===== config.mk =====
export PLATFORM = ihp-sg13g2
export DESIGN_NAME = key_conditioner
export DESIGN_NICKNAME = d
export VERILOG_FILES = /design/src/rtl/key_conditioner.sv
export SDC_FILE = /design/constraint.sdc
export NUM_CORES = 1
export LEC_CHECK = 0
export ABC_AREA = 1
export BUFFER_PORTS_ARGS = -buffer_cell sg13g2_buf_4
export CAP_MARGIN = 25
export CELL_PAD_IN_SITES_DETAIL_PLACEMENT = 0
export CELL_PAD_IN_SITES_GLOBAL_PLACEMENT = 1
export CORE_MARGIN = 22
export CORE_UTILIZATION = 48
export CTS_CLUSTER_DIAMETER = 120
export DETAILED_ROUTE_END_ITERATION = 12
export PLACE_DENSITY_LB_ADDON = 0.1
export SYNTH_ARGS = -nofsm -noshare
export SYNTH_HDL_FRONTEND = slang
export SYNTH_SLANG_ARGS = --single-unit

===== constraint.sdc =====
create_clock -name clk -period 1.8 [get_ports clk]
set_clock_uncertainty 0.05 [all_clocks]
set_input_delay 0.09 -clock clk [delete_from_list [all_inputs] [get_ports clk]]
set_output_delay 0.09 -clock clk [all_outputs]
set_load 0.05 [all_outputs]

===== src/rtl/key_conditioner.sv =====
// Push-button conditioner: per-key synchroniser, stability-counter debounce and press/release pulses.
// Optional `KEY_MUTEX_EN adds single-owner lockout so only one key is visible at a time.
module key_conditioner #(
  parameter int unsigned NUM_KEYS        = 2,
  parameter int unsigned SYNC_STAGES     = 2,
  parameter int unsigned DEBOUNCE_CYCLES = 500000
) (
  input  logic                clk,
  input  logic                reset,
  input  logic [NUM_KEYS-1:0] KEY_raw,
  output logic [NUM_KEYS-1:0] KEY,
  output logic [NUM_KEYS-1:0] pressed,
  output logic [NUM_KEYS-1:0] released,
  output logic                any_held
);

  localparam int unsigned CNT_W = $clog2(DEBOUNCE_CYCLES + 1);

  logic [NUM_KEYS-1:0] sync_q [SYNC_STAGES];
  logic [NUM_KEYS-1:0] sync;
  logic [NUM_KEYS-1:0] stable_q;
  logic [NUM_KEYS-1:0] stable_n;
  logic [CNT_W-1:0]    cnt_q [NUM_KEYS];
  logic [CNT_W-1:0]    cnt_n [NUM_KEYS];
  logic [NUM_KEYS-1:0] fall;
  logic [NUM_KEYS-1:0] rise;
  logic [NUM_KEYS-1:0] key_n;
  logic [NUM_KEYS-1:0] pressed_n;
  logic [NUM_KEYS-1:0] released_n;

  // Synchroniser chain; resets to idle (1) so reset never looks like a press.
  always_ff @(posedge clk) begin
    if (reset) begin
      for (int s = 0; s < SYNC_STAGES; s++) sync_q[s] <= '1;
    end else begin
      sync_q[0] <= KEY_raw;
      for (int s = 1; s < SYNC_STAGES; s++) sync_q[s] <= sync_q[s-1];
    end
  end

  assign sync = sync_q[SYNC_STAGES-1];

  // Stability counter: a change is accepted only after DEBOUNCE_CYCLES consecutive differing samples.
  always_comb begin
    stable_n = stable_q;
    for (int i = 0; i < NUM_KEYS; i++) begin
      cnt_n[i] = '0;
      if (sync[i] != stable_q[i]) begin
        if (cnt_q[i] == CNT_W'(DEBOUNCE_CYCLES - 1)) stable_n[i] = sync[i];
        else                                         cnt_n[i]    = cnt_q[i] + CNT_W'(1);
      end
    end
  end

  always_ff @(posedge clk) begin
    if (reset) begin
      stable_q <= '1;
      for (int i = 0; i < NUM_KEYS; i++) cnt_q[i] <= '0;
    end else begin
      stable_q <= stable_n;
      for (int i = 0; i < NUM_KEYS; i++) cnt_q[i] <= cnt_n[i];
    end
  end

  assign fall = stable_q & ~stable_n;
  assign rise = ~stable_q & stable_n;

`ifdef KEY_MUTEX_EN
  localparam int unsigned IDX_W = (NUM_KEYS > 1) ? $clog2(NUM_KEYS) : 1;

  typedef enum logic {ST_IDLE, ST_OWNED} state_t;

  state_t              state;
  logic [IDX_W-1:0]    owner;
  logic [NUM_KEYS-1:0] blocked;
  logic [NUM_KEYS-1:0] blocked_n;
  logic [NUM_KEYS-1:0] lock;
  logic                grant_vld;
  logic [IDX_W-1:0]    grant_idx;

  // Highest-index falling key wins the grant; any other key held meanwhile stays blocked until released.
  always_comb begin
    grant_vld = 1'b0;
    grant_idx = '0;
    for (int i = 0; i < NUM_KEYS; i++) begin
      if (fall[i]) begin
        grant_vld = 1'b1;
        grant_idx = IDX_W'(i);
      end
    end
    for (int i = 0; i < NUM_KEYS; i++) begin
      lock[i] = (state == ST_OWNED) ? (owner != IDX_W'(i))
                                    : (grant_vld && (grant_idx != IDX_W'(i)));
    end
    blocked_n  = ~stable_n & (blocked | lock);
    key_n      = stable_n | blocked_n;
    pressed_n  = fall & ~blocked_n;
    released_n = rise & ~blocked;
  end

  always_ff @(posedge clk) begin
    if (reset) begin
      state   <= ST_IDLE;
      owner   <= '0;
      blocked <= '0;
    end else begin
      blocked <= blocked_n;
      case (state)
        ST_IDLE: begin
          if (grant_vld) begin
            state <= ST_OWNED;
            owner <= grant_idx;
          end
        end
        ST_OWNED: begin
          if (rise[owner]) state <= ST_IDLE;
        end
        default: state <= ST_IDLE;
      endcase
    end
  end
`else
  always_comb begin
    key_n      = stable_n;
    pressed_n  = fall;
    released_n = rise;
  end
`endif

  // Registered outputs change on the same edge as the debounced level.
  always_ff @(posedge clk) begin
    if (reset) begin
      KEY      <= '1;
      pressed  <= '0;
      released <= '0;
      any_held <= 1'b0;
    end else begin
      KEY      <= key_n;
      pressed  <= pressed_n;
      released <= released_n;
      any_held <= |(~key_n);
    end
  end

endmodule

Word-level counts from Yosys, hierarchy flattened
Memories as Yosys holds them, arrays and structs flattened.
Index checks and enable logic that the tools add are counted.

operators by class
  add/subtract/negate cells = 2
  bitwise logic cells = 8
  reduce and logical (&&, ||, !) cells = 1
  mux-type cells = 15
  equal/unequal tests = 4

operators with widths
  cell                                            count
  2-to-1 mux 19 bit                               6
  adder 19 x 1 -> 19 bit (second input constant)  2
  equality test 19 bit (second input constant)    2
  2-to-1 mux 1 bit                                7
  bitwise AND 2 bit                               2
  2-to-1 mux 2 bit                                2
  NOT 2 bit                                       2
  OR 1 bit                                        4
  != test 1 bit                                   2
  OR reduction 2 bit                              1

word-level totals
  memories kept = 2
  output and inout port bits = 7
  memory bits (writable) = 42
  logic and storage cells = 36
  flip-flop bits (word level) = 7

memory list
  name    words  bits a word  rd ports  clocked after Yosys merged registers in  write ports  RTL line  text
  cnt_q   2      19           2         0                                        2            23        logic [CNT_W-1:0] cnt_q [NUM_KEYS];
  sync_q  2      2            2         0                                        2            19        logic [NUM_KEYS-1:0] sync_q [SYNC_STAGES];

Longest topological paths before layout
Gate-level depths: netlist (run 1).

  word-level depth = 5
  depth in mapped cells = 10

Least setup slack after synthesis (run 1)
OpenSTA, ideal clock, no wires.

  path kind = register to register
  from = memory cnt_q[0][19] (netlist bit)
  to = memory cnt_q[0][37] (netlist bit)
  setup slack = 0.254 ns
  setup time = 0.119 ns
  path buffers = 0
  data arrival time = 1.377 ns
  cell stages (with the launch flop) = 10
  cell sequence = dfrbpq_1 > nand3_1 > nor3_2 > nand4_1 > nor3_2 > nand4_1 > nor3_2 > nand3_1 > nand2b_2 > nor2b_2

RTL lines
  item         RTL line
  from (decl)  23

==> impl_metrics.toml, run 1 <==
[run_status]
status = "finished, final reports clean"

[floorplanning]
pin_count = 11
die-area_mm2 = 0.0183
die_w_um = 135
rows = 23
die_h_um = 135
well_tap_count = 0
core_mm2 = 0.00793
initial_utilization_pct = 50.5

[logic_synthesis]
synth_mux_area_share_pct = 0
yosysMostFrequentCell = "dfrbpq_1"
synthSimpleGateAreaFrac_pct = 32.2
yosysWarnings = 1
ys_types = 24
synth_xor_area_share_pct = 0.725
synth_area_mm2 = 0.00401
seq_area_frac_synth_pct = 59.9
synth_compound_area_share_pct = 1.36
yosys-top-cells-count = "dfrbpq_1 (49), nor2_1 (43), inv_1 (37), nor3_1 (33), nand2_1 (20)"
ys.flop_type = "dfrbpq_1"
netlist.top_cell.by_area = "dfrbpq_1"
yosysTopAreaCellShare_pct = 59.9
netlist_instances = 242
synth-seq-cells = 49
syn_avg_cell_area_um2 = 16.6
synth_area_leaders = "dfrbpq_1 (60%), nor2_1 (7.8%), nor3_1 (7.5%)"
synth_comb_area_leader = "simple AND/OR/NAND/NOR gates"

[grt]
track_usage_pct = 4.44
grt_pass1_vias = 1759
grt_pass1_wl_mm = 9.06
overflow = 0
grt_max_degree = 9
antenna_found_initial = 0

[cells_and_area]
drive_above_1_share_pct = 8.96
final_util_pct = 60.9
layout.nets = 334
fillers = 437
syn_to_final_growth_pct = 20.5
antennaDiodeCount = 0

[drt]
drc_errors = 0
drt-total-wl_mm = 5.36
vias = 1676
wl_per_cell_um = 16.0
drt-initial-drc-count = 45
first_pass_iters = 4
vias_per_cell = 5.00
drtAntennaViolNets = 0

[clocking]
path_clk_slew_ps = 50
root_buffer = "buf_4"
cts_tree = "done"
h-tree-depth = 3
cts_sinks = 49
cts_buffers = 9
clkLatencyLatePin_ps = 230
cts_max_path_buffers = 2

[power]
switchingPower_w = 0.000258
p_int_w = 0.00166
finalPower_w = 0.00192
ir_worst_vdd_v = 0.00472
p_per_area_mw_per_mm2 = 398
swShare_pct = 13.4
leakagePower_nw = 207
power_frac_seq_pct = 76.0
p_comb_share_pct = 1.6
p_clk_share_pct = 22.5

[sta]
slew_headroom_pct = 90.0
drv_fanout = 0
whs_ps = 15.6
fin_crit_ps = 1730
setup_viol = 0
hold_violations = 0
fin_crit_sh_pct = 96.3
final_max_slew_viol_count = 0
fmax_mhz = 577
tightest_slew_ps = 250

[placement]
port_buffers = 10
hpwlAfterDp_mm = 3.96
gp_congestion = 0.478

[setup_path]
critPathMaxFanout = 4
critPathLaunchType = "flip-flop"
cp.arrival_ps = 1790
criticalPathCategory = "reg2reg"
cp_data_required_time_ps = 1860
crit_path_end_kind = "flip-flop"

[run]
cap_violations = 0

[min_path]
hold_path.class = "in2reg"
## power by group through the flow
stage / clock, W / combinational, W / sequential, W
2_1_floorplan: 0 / 0.0000192 / 0.00148
3_3_place_gp: 0 / 0.0000260 / 0.00148
3_5_place_dp: 0 / 0.0000261 / 0.00148
4_1_cts: 0.000454 / 0.0000289 / 0.00146
5_1_grt: 0.000491 / 0.0000351 / 0.00146
6_report: 0.000432 / 0.0000301 / 0.00146
## critical path, cell delays in order (launching register included)
cell and delay, ps:
dfrbpq_2 210, nand3_1 140, nor3_2 180, nand4_1 210, nor3_2 180, nand4_1 190, nor3_2 160, buf_2 120
buf_1 70, o21ai_1 50, nor2_1 60
## metal layers
layer   up-vias  track usage (%)  wire (um)
Metal1      958                -          -
Metal2      704             10.6       2840
Metal3       14             7.56       2470
Metal4        0                0         56
Metal5        -                0          0
## timing repair
item	in CTS	in global routing
endpoints found under the hold margin	2	0
gates resized for setup	0	1
setup endpoints to repair	0	7
hold buffers	2	0
setup buffers	0	13
## placed cells by master (no fill, tap or decap)
master	instances
nor2_1	43
xor2_1	1
nor2b_1	5
nor3_1	33
nand3b_1	1
nand2b_2	1
buf_1	19
nand2b_1	6
o21ai_1	4
nand3_1	7
and3_1	1
a21oi_1	2
xnor2_1	1
and2_1	2
nor4_1	5
dfrbpq_2	1
inv_1	44
nand2_2	1
dlygate4sd3_1	2
or4_1	2
nand4_1	10
buf_4	19
tiehi	49
nand2_1	20
buf_2	1
dfrbpq_1	48
nor2b_2	1
nor3_2	6
## registers in the layout, indices dropped and copies added (netlist names)
signal,count
pressed,2
KEY,2
any_held,1
cnt_q,38
sync_q,4
released,2
## through the flow
step	instances	setup TNS (ps)	area [um2]	worst slack [ps]
floorplan	290	0	4350	254
global route	335	-136	4830	-51.8
finish	335	0	4830	66.4
detailed placement	304	0	4530	37.0
CTS	322	0	4730	24.5
global placement	304	0	4530	132
## cell type report
class	count	area (um2)	area share, %
Sequential cell	49	2400	49.8
Timing Repair Buffer	32	325	6.73
Clock buffer	9	131	2.71
Tie cell	49	356	7.37
Inverter	37	201	4.17
Clock inverter	7	38.1	0.789
Multi-Input combinational cell	152	1380	28.5
## worst paths after layout
path,start,endpoint,slack [ps],cells after the start
worst max-delay path,cnt_q[0][0]$_SDFF_PP0_,cnt_q[0][15]$_SDFF_PP0_,70,10
worst min-delay path,reset,KEY[1]$_SDFF_PP1_,20,3
worst max register to register,cnt_q[0][0]$_SDFF_PP0_,cnt_q[0][15]$_SDFF_PP0_,70,10
worst min register to register,sync_q[0][1]$_SDFF_PP1_,sync_q[0][3]$_SDFF_PP1_,220,1
## cells by family after synthesis
group,count (synthesis)
xor gates and xnor gates,2
buffers and inverters,40
other,1
DFF,49
and+or+nand+nor,144
AOI/OAI and AO/OA,6
No activity file was read; power rests on OpenSTA's default activity.
==> run 2: changes to the inputs <==
- ABC_AREA: 1 -> not set
- CORE_UTILIZATION: 48 -> 49
==> run 2 against run 1 <==
  * Via count down 13%
  * Setup slack gained 360 ps
  * Sequential power hardly changed
  * Largest power group unchanged
==> impl_metrics.toml, run 2 <==
[run_status]
status = "finished, final reports clean"

[power]
ir_worst_vdd_v = 0.00246
p_comb_share_pct = 1.5
finalPower_w = 0.00192
p_per_area_mw_per_mm2 = 398
switchingPower_w = 0.000257
power_frac_seq_pct = 76.0
p_int_w = 0.00166
p_clk_share_pct = 22.5
swShare_pct = 13.4
leakagePower_nw = 235

[floorplanning]
die_h_um = 136
rows = 24
well_tap_count = 0
initial_utilization_pct = 49.9
pin_count = 11
die-area_mm2 = 0.0185
core_mm2 = 0.00832
die_w_um = 136

[placement]
port_buffers = 10
gp_congestion = 0.487
hpwlAfterDp_mm = 3.79
placed_cells_incl_taps = 278
dpl_cell_area_mm2 = 0.00462

[cells_and_area]
top_regs = "cnt_q x38, sync_q x4"
layout.nets = 295
finalInstanceArea_mm2 = 0.00483
syn_to_final_growth_pct = 16.3
final_util_pct = 58.0
regMostFlops = "cnt_q"
drive_above_1_share_pct = 8.11
largest_reg_flops = 38
final_cells = 296
final_cell_mix = "dfrbpq_1 (49), tiehi (49), nor2_1 (44)"
antennaDiodeCount = 0

[sta]
fin_crit_sh_pct = 76.2
hold_violations = 0
fmax_mhz = 729
fin_crit_ps = 1370
slew_headroom_pct = 87.2
setup_viol = 0
tightest_slew_ps = 321
drv_fanout = 0
final_max_slew_viol_count = 0
rsz0062_at_grt = "no"
fin_setup_tns_ps = 0

[logic_synthesis]
ys_types = 28
synth-seq-cells = 49
syn_avg_cell_area_um2 = 19.0
yosysTopAreaCellShare_pct = 57.8
netlist.top_cell.by_area = "dfrbpq_1"
yosysMostFrequentCell = "dfrbpq_1"
netlist_instances = 218
seq_area_frac_synth_pct = 57.8
ys.flop_type = "dfrbpq_1"
synth_area_mm2 = 0.00415
yosysWarnings = 1
yosys-top-cells-count = "dfrbpq_1 (49), nor2_1 (44), xor2_1 (25), nand2_1 (13), nand4_1 (13)"
synth_area_leaders = "dfrbpq_1 (58%), xor2_1 (8.7%), nor2_1 (7.7%)"

[setup_path]
cp_cell_sequence = "nand4_1 > nor4_2 > nand4_1 > xor2_1 > nor2_1"
cp.arrival_ps = 1430
slowest_stage = "nor4_2"
crit_top_cell = "nand4_1"
r2r_slack_ps = 430
critPathLaunchType = "flip-flop"
crit_path_end_kind = "flip-flop"
cpPeakStageDelay_ps = 320
criticalPathCategory = "reg2reg"
cp_data_required_time_ps = 1860
critPathMaxFanout = 5

[grt]
track_usage_pct = 4.43
top_usage_layer = "Metal2"
overflow = 0
use_metal3_pct = 7.44
grt_util_metal4_pct = 0
grt_pass1_wl_mm = 8.81
grt_max_degree = 9
antenna_found_initial = 0
use_metal2_pct = 10.7
grt_pass1_vias = 1602

[drt]
drc_errors = 0
vias = 1462
drtAntennaViolNets = 0
first_pass_iters = 3
vias_per_cell = 4.94
drt-total-wl_mm = 5.13
wl_per_cell_um = 17.3
drt-initial-drc-count = 61

[clocking]
cts_max_path_buffers = 2
cts_buffers = 9
cts_sinks = 49
clkLatencyLatePin_ps = 230
cts_resized = 0
root_buffer = "buf_4"
cts_tree = "done"
path_clk_slew_ps = 50
h-tree-depth = 3

[run]
cap_violations = 0

[min_path]
hold_path.class = "in2reg"
run 2: stage by stage:
step	setup WS, ps	hold WS (ps)
3_5_place_dp	395	221
3_3_place_gp	400	218
6_report	428	23.5
5_1_grt	275	0.110
4_1_cts	375	13.3
2_1_floorplan	499	145
run 2: cell type report:
type	count	area, um2
tie cells	49	356
flip-flops and latches	49	2400
multi-input cells	160	1660
repair buffers	19	229
clock buffers	9	131
clock inverters	7	38.1
inverters	3	16.3
fillers	452	3490
run 2: what timing repair did:
item,in CTS,in global routing
hold buffers,2,0
setup buffers,0,0
hold endpoints to repair,2,0
run 2: metal layers:
metal   routed length, um  share of wire (%)
Metal2               2720                 53
Metal3               2400                 47
Metal4                 10               0.20
Metal5                  0                  0
run 2: worst max-delay path: cells and delay by family (launching register included):
kind / cells / cell delay [ps]
simple gates: 4 / 840
flops: 1 / 230
xor+xnor: 1 / 140
run 2: worst paths after layout:
check                                             start                      end  cells past startpoint
worst max-delay path             cnt_q[0][0]$_SDFF_PP0_  cnt_q[0][18]$_SDFF_PP0_                      5
worst max register to register   cnt_q[0][0]$_SDFF_PP0_  cnt_q[0][18]$_SDFF_PP0_                      5
worst min register to register  sync_q[0][0]$_SDFF_PP1_  sync_q[0][2]$_SDFF_PP1_                      1
worst min-delay path                              reset  sync_q[0][0]$_SDFF_PP1_                      2
run 2: power groups by stage:
stage | Clock (W) | Combinational [W] | Sequential (W)
after floorplan | 0 | 0.0000208 | 0.00148
after global placement | 0 | 0.0000248 | 0.00148
after detailed placement | 0 | 0.0000252 | 0.00148
after CTS | 0.000457 | 0.0000280 | 0.00146
after global routing | 0.000493 | 0.0000342 | 0.00146
final | 0.000432 | 0.0000288 | 0.00146
run 2: cells by family after synthesis:
group                  Yosys count  share of synthesized area (%)
AO/OA/AOI/OAI                    2                          0.525
XOR/XNOR                        36                           12.6
buffers and inverters            8                           2.06
flip-flops                      49                           57.8
multiplexers                     2                          0.918
other                            1                          0.175
AND/OR/NAND/NOR                120                           25.9
==> run 3: changes to the inputs <==
- clock period: 1.8 -> 1.3 ns (I/O delays scaled with it)
==> run 3 against run 2 <==
  * Hold slack improved by 220 ps
  * Clock power rose by 39%
  * Combinational power grew 57%
  * Sequential cell count stayed put
  * Sequential power is 38% higher
  * Power is 39% higher
  * Global-route usage about the same
  * Utilization rose by 2.9 points
  * Final cell count is 9.1% higher
  * Largest cell class unchanged
==> impl_metrics.toml, run 3 (same netlist as run 2, synthesis figures left out) <==
[drt]
drt-metal2-wl_mm = 2.82
vias_per_cell = 4.83
drtAntennaViolNets = 0
wl_per_cell_um = 16.6
metal4_length_um = 56
drc_errors = 0
drt-total-wl_mm = 5.36
wl_metal3_mm = 2.49
vias = 1561
drt-initial-drc-count = 39
first_pass_iters = 4

[power]
leakagePower_nw = 222
switchingPower_w = 0.000360
p_comb_share_pct = 1.7
p_clk_share_pct = 22.5
swShare_pct = 13.5
power_frac_seq_pct = 75.8
p_per_area_mw_per_mm2 = 526
p_int_w = 0.00231
ir_worst_vdd_v = 0.00461
finalPower_w = 0.00267

[clocking]
cts_max_path_buffers = 2
clkLatencyLatePin_ps = 230
cts_buffers = 9
h-tree-depth = 3
path_clk_slew_ps = 50
root_buffer = "buf_4"
cts_tree = "done"
cts_sinks = 49

[cells_and_area]
final_cells = 323
layout_commonest_cell = "tiehi"
top_regs = "cnt_q x38, sync_q x4"
fillers = 436
syn_to_final_growth_pct = 22.1
ff_latch_area_mm2 = 0.00241
multi_input_area_mm2 = 0.00167
layout.nets = 322
drive_above_1_share_pct = 11.8
final_cell_mix = "tiehi (49), dfrbpq_1 (45), nor2_1 (44)"
regMostFlops = "cnt_q"
largest_reg_flops = 38
antennaDiodeCount = 0

[sta]
whs_ps = 245
setup_viol = 0
slew_headroom_pct = 91.9
rsz0062_at_grt = "yes"
tightest_slew_ps = 203
fin_crit_sh_pct = 94.1
hold_violations = 0
fmax_mhz = 818
fin_crit_ps = 1220
drv_fanout = 0
final_max_slew_viol_count = 0

[floorplanning]
die-area_mm2 = 0.0185
die_h_um = 136
initial_utilization_pct = 49.9
rows = 24
well_tap_count = 0
die_w_um = 136
core_mm2 = 0.00832
pin_count = 11

[setup_path]
rr_endpoint = "cnt_q[0][32]$_SDFF_PP0_"
cp_data_required_time_ps = 1350
r2r-start = "cnt_q[0][20]$_SDFF_PP0_"
critPathLaunchType = "flip-flop"
criticalPathCategory = "reg2reg"
r2r_slack_ps = 80
critPathMaxFanout = 5
crit_path_end_kind = "flip-flop"
cp.arrival_ps = 1280
r2r_cells = 7

[min_path]
worstHoldPathCells = 1
hold_path.class = "reg2reg"
min_to = "sync_q[0][3]$_SDFF_PP1_"
hold_start = "sync_q[0][1]$_SDFF_PP1_"

[placement]
gp_congestion = 0.453
hpwlAfterDp_mm = 4.02
placed_cells_incl_taps = 297
port_buffers = 10

[grt]
grt_pass1_vias = 1647
track_usage_pct = 4.41
grt_max_degree = 9
antenna_found_initial = 0
grt_pass1_wl_mm = 8.88
overflow = 0

[run_status]
status = "finished, final reports clean"

[run]
cap_violations = 0
==> run 3: cell count changes in the layout (fill, tap and decap cells not counted) <==
| cell | change |
|---|---|
| buf_1 | +18 |
| buf_2 | +8 |
| dfrbpq_1 | -4 |
| dfrbpq_2 | +4 |
| dlygate4sd3_1 | +1 |
| nand2b_1 | -1 |
| nand2b_2 | +1 |
| nor3_1 | -1 |
| nor3_2 | +1 |
==> run 3: final cells by class <==
cell class / instances / share of cell area (%)
Multi-Input combinational cell: 160 / 33.0
Timing Repair Buffer: 46 / 8.85
Sequential cell: 49 / 47.5
Inverter: 3 / 0.322
Tie cell: 49 / 7.02
Clock buffer: 9 / 2.58
Clock inverter: 7 / 0.752
==> run 3: through the flow <==
stage	setup WS [ps]	util, %	area (um2)	TNS (ps)
2_1_floorplan	2.67	-	4500	0
3_3_place_gp	72.3	57.4	4770	0
3_5_place_dp	48.8	57.4	4770	0
4_1_cts	23.2	60.0	4990	0
5_1_grt	-25.5	60.9	5070	-54.4
6_report	76.8	60.9	5070	0
==> run 3: power groups by stage <==
stage,Sequential [W],Combinational (W),Clock (W)
finish,0.00202,0.0000453,0.000601
global route,0.00202,0.0000530,0.000677
CTS,0.00202,0.0000433,0.000628
detailed placement,0.00205,0.0000376,0
global placement,0.00205,0.0000374,0
floorplan,0.00205,0.0000287,0
==> run 3: repair_timing <==
item / in CTS / in global routing
hold buffers: 3 / 0
endpoints found under the hold margin: 5 / 0
setup buffers: 0 / 7
resized for setup: 0 / 8
endpoints found under the setup margin: 0 / 20
==> run 3: worst max-delay path by stage <==
stage | from | end | slack (ps) | cells after the start
after global placement | cnt_q[0][3]$_SDFF_PP0_ | cnt_q[0][17]$_SDFF_PP0_ | 70 | 7
after detailed placement | cnt_q[0][3]$_SDFF_PP0_ | cnt_q[0][17]$_SDFF_PP0_ | 50 | 7
after global routing | cnt_q[0][20]$_SDFF_PP0_ | cnt_q[0][32]$_SDFF_PP0_ | -30 | 7
final | cnt_q[0][20]$_SDFF_PP0_ | cnt_q[0][32]$_SDFF_PP0_ | 80 | 7
after CTS | cnt_q[0][3]$_SDFF_PP0_ | cnt_q[0][17]$_SDFF_PP0_ | 20 | 7
after floorplan | cnt_q[0][0]$_SDFF_PP0_ | cnt_q[0][14]$_SDFF_PP0_ | 3 | 7
==> run 3: routing by layer <==
metal	part of all wire [%]	up-vias	track usage (%)
Metal1	-	919	-
Metal2	53	631	10.9
Metal3	46	11	7.21
Metal4	1.0	0	0
Metal5	0	-	0
==> run 3: critical path: stages, from the launching register on <==
cell,delay [ps]
dfrbpq_1,240
nand4_1,130
buf_2,120
nor3_2,90
buf_2,120
nand4_1,140
or2_1,130
a21oi_1,70
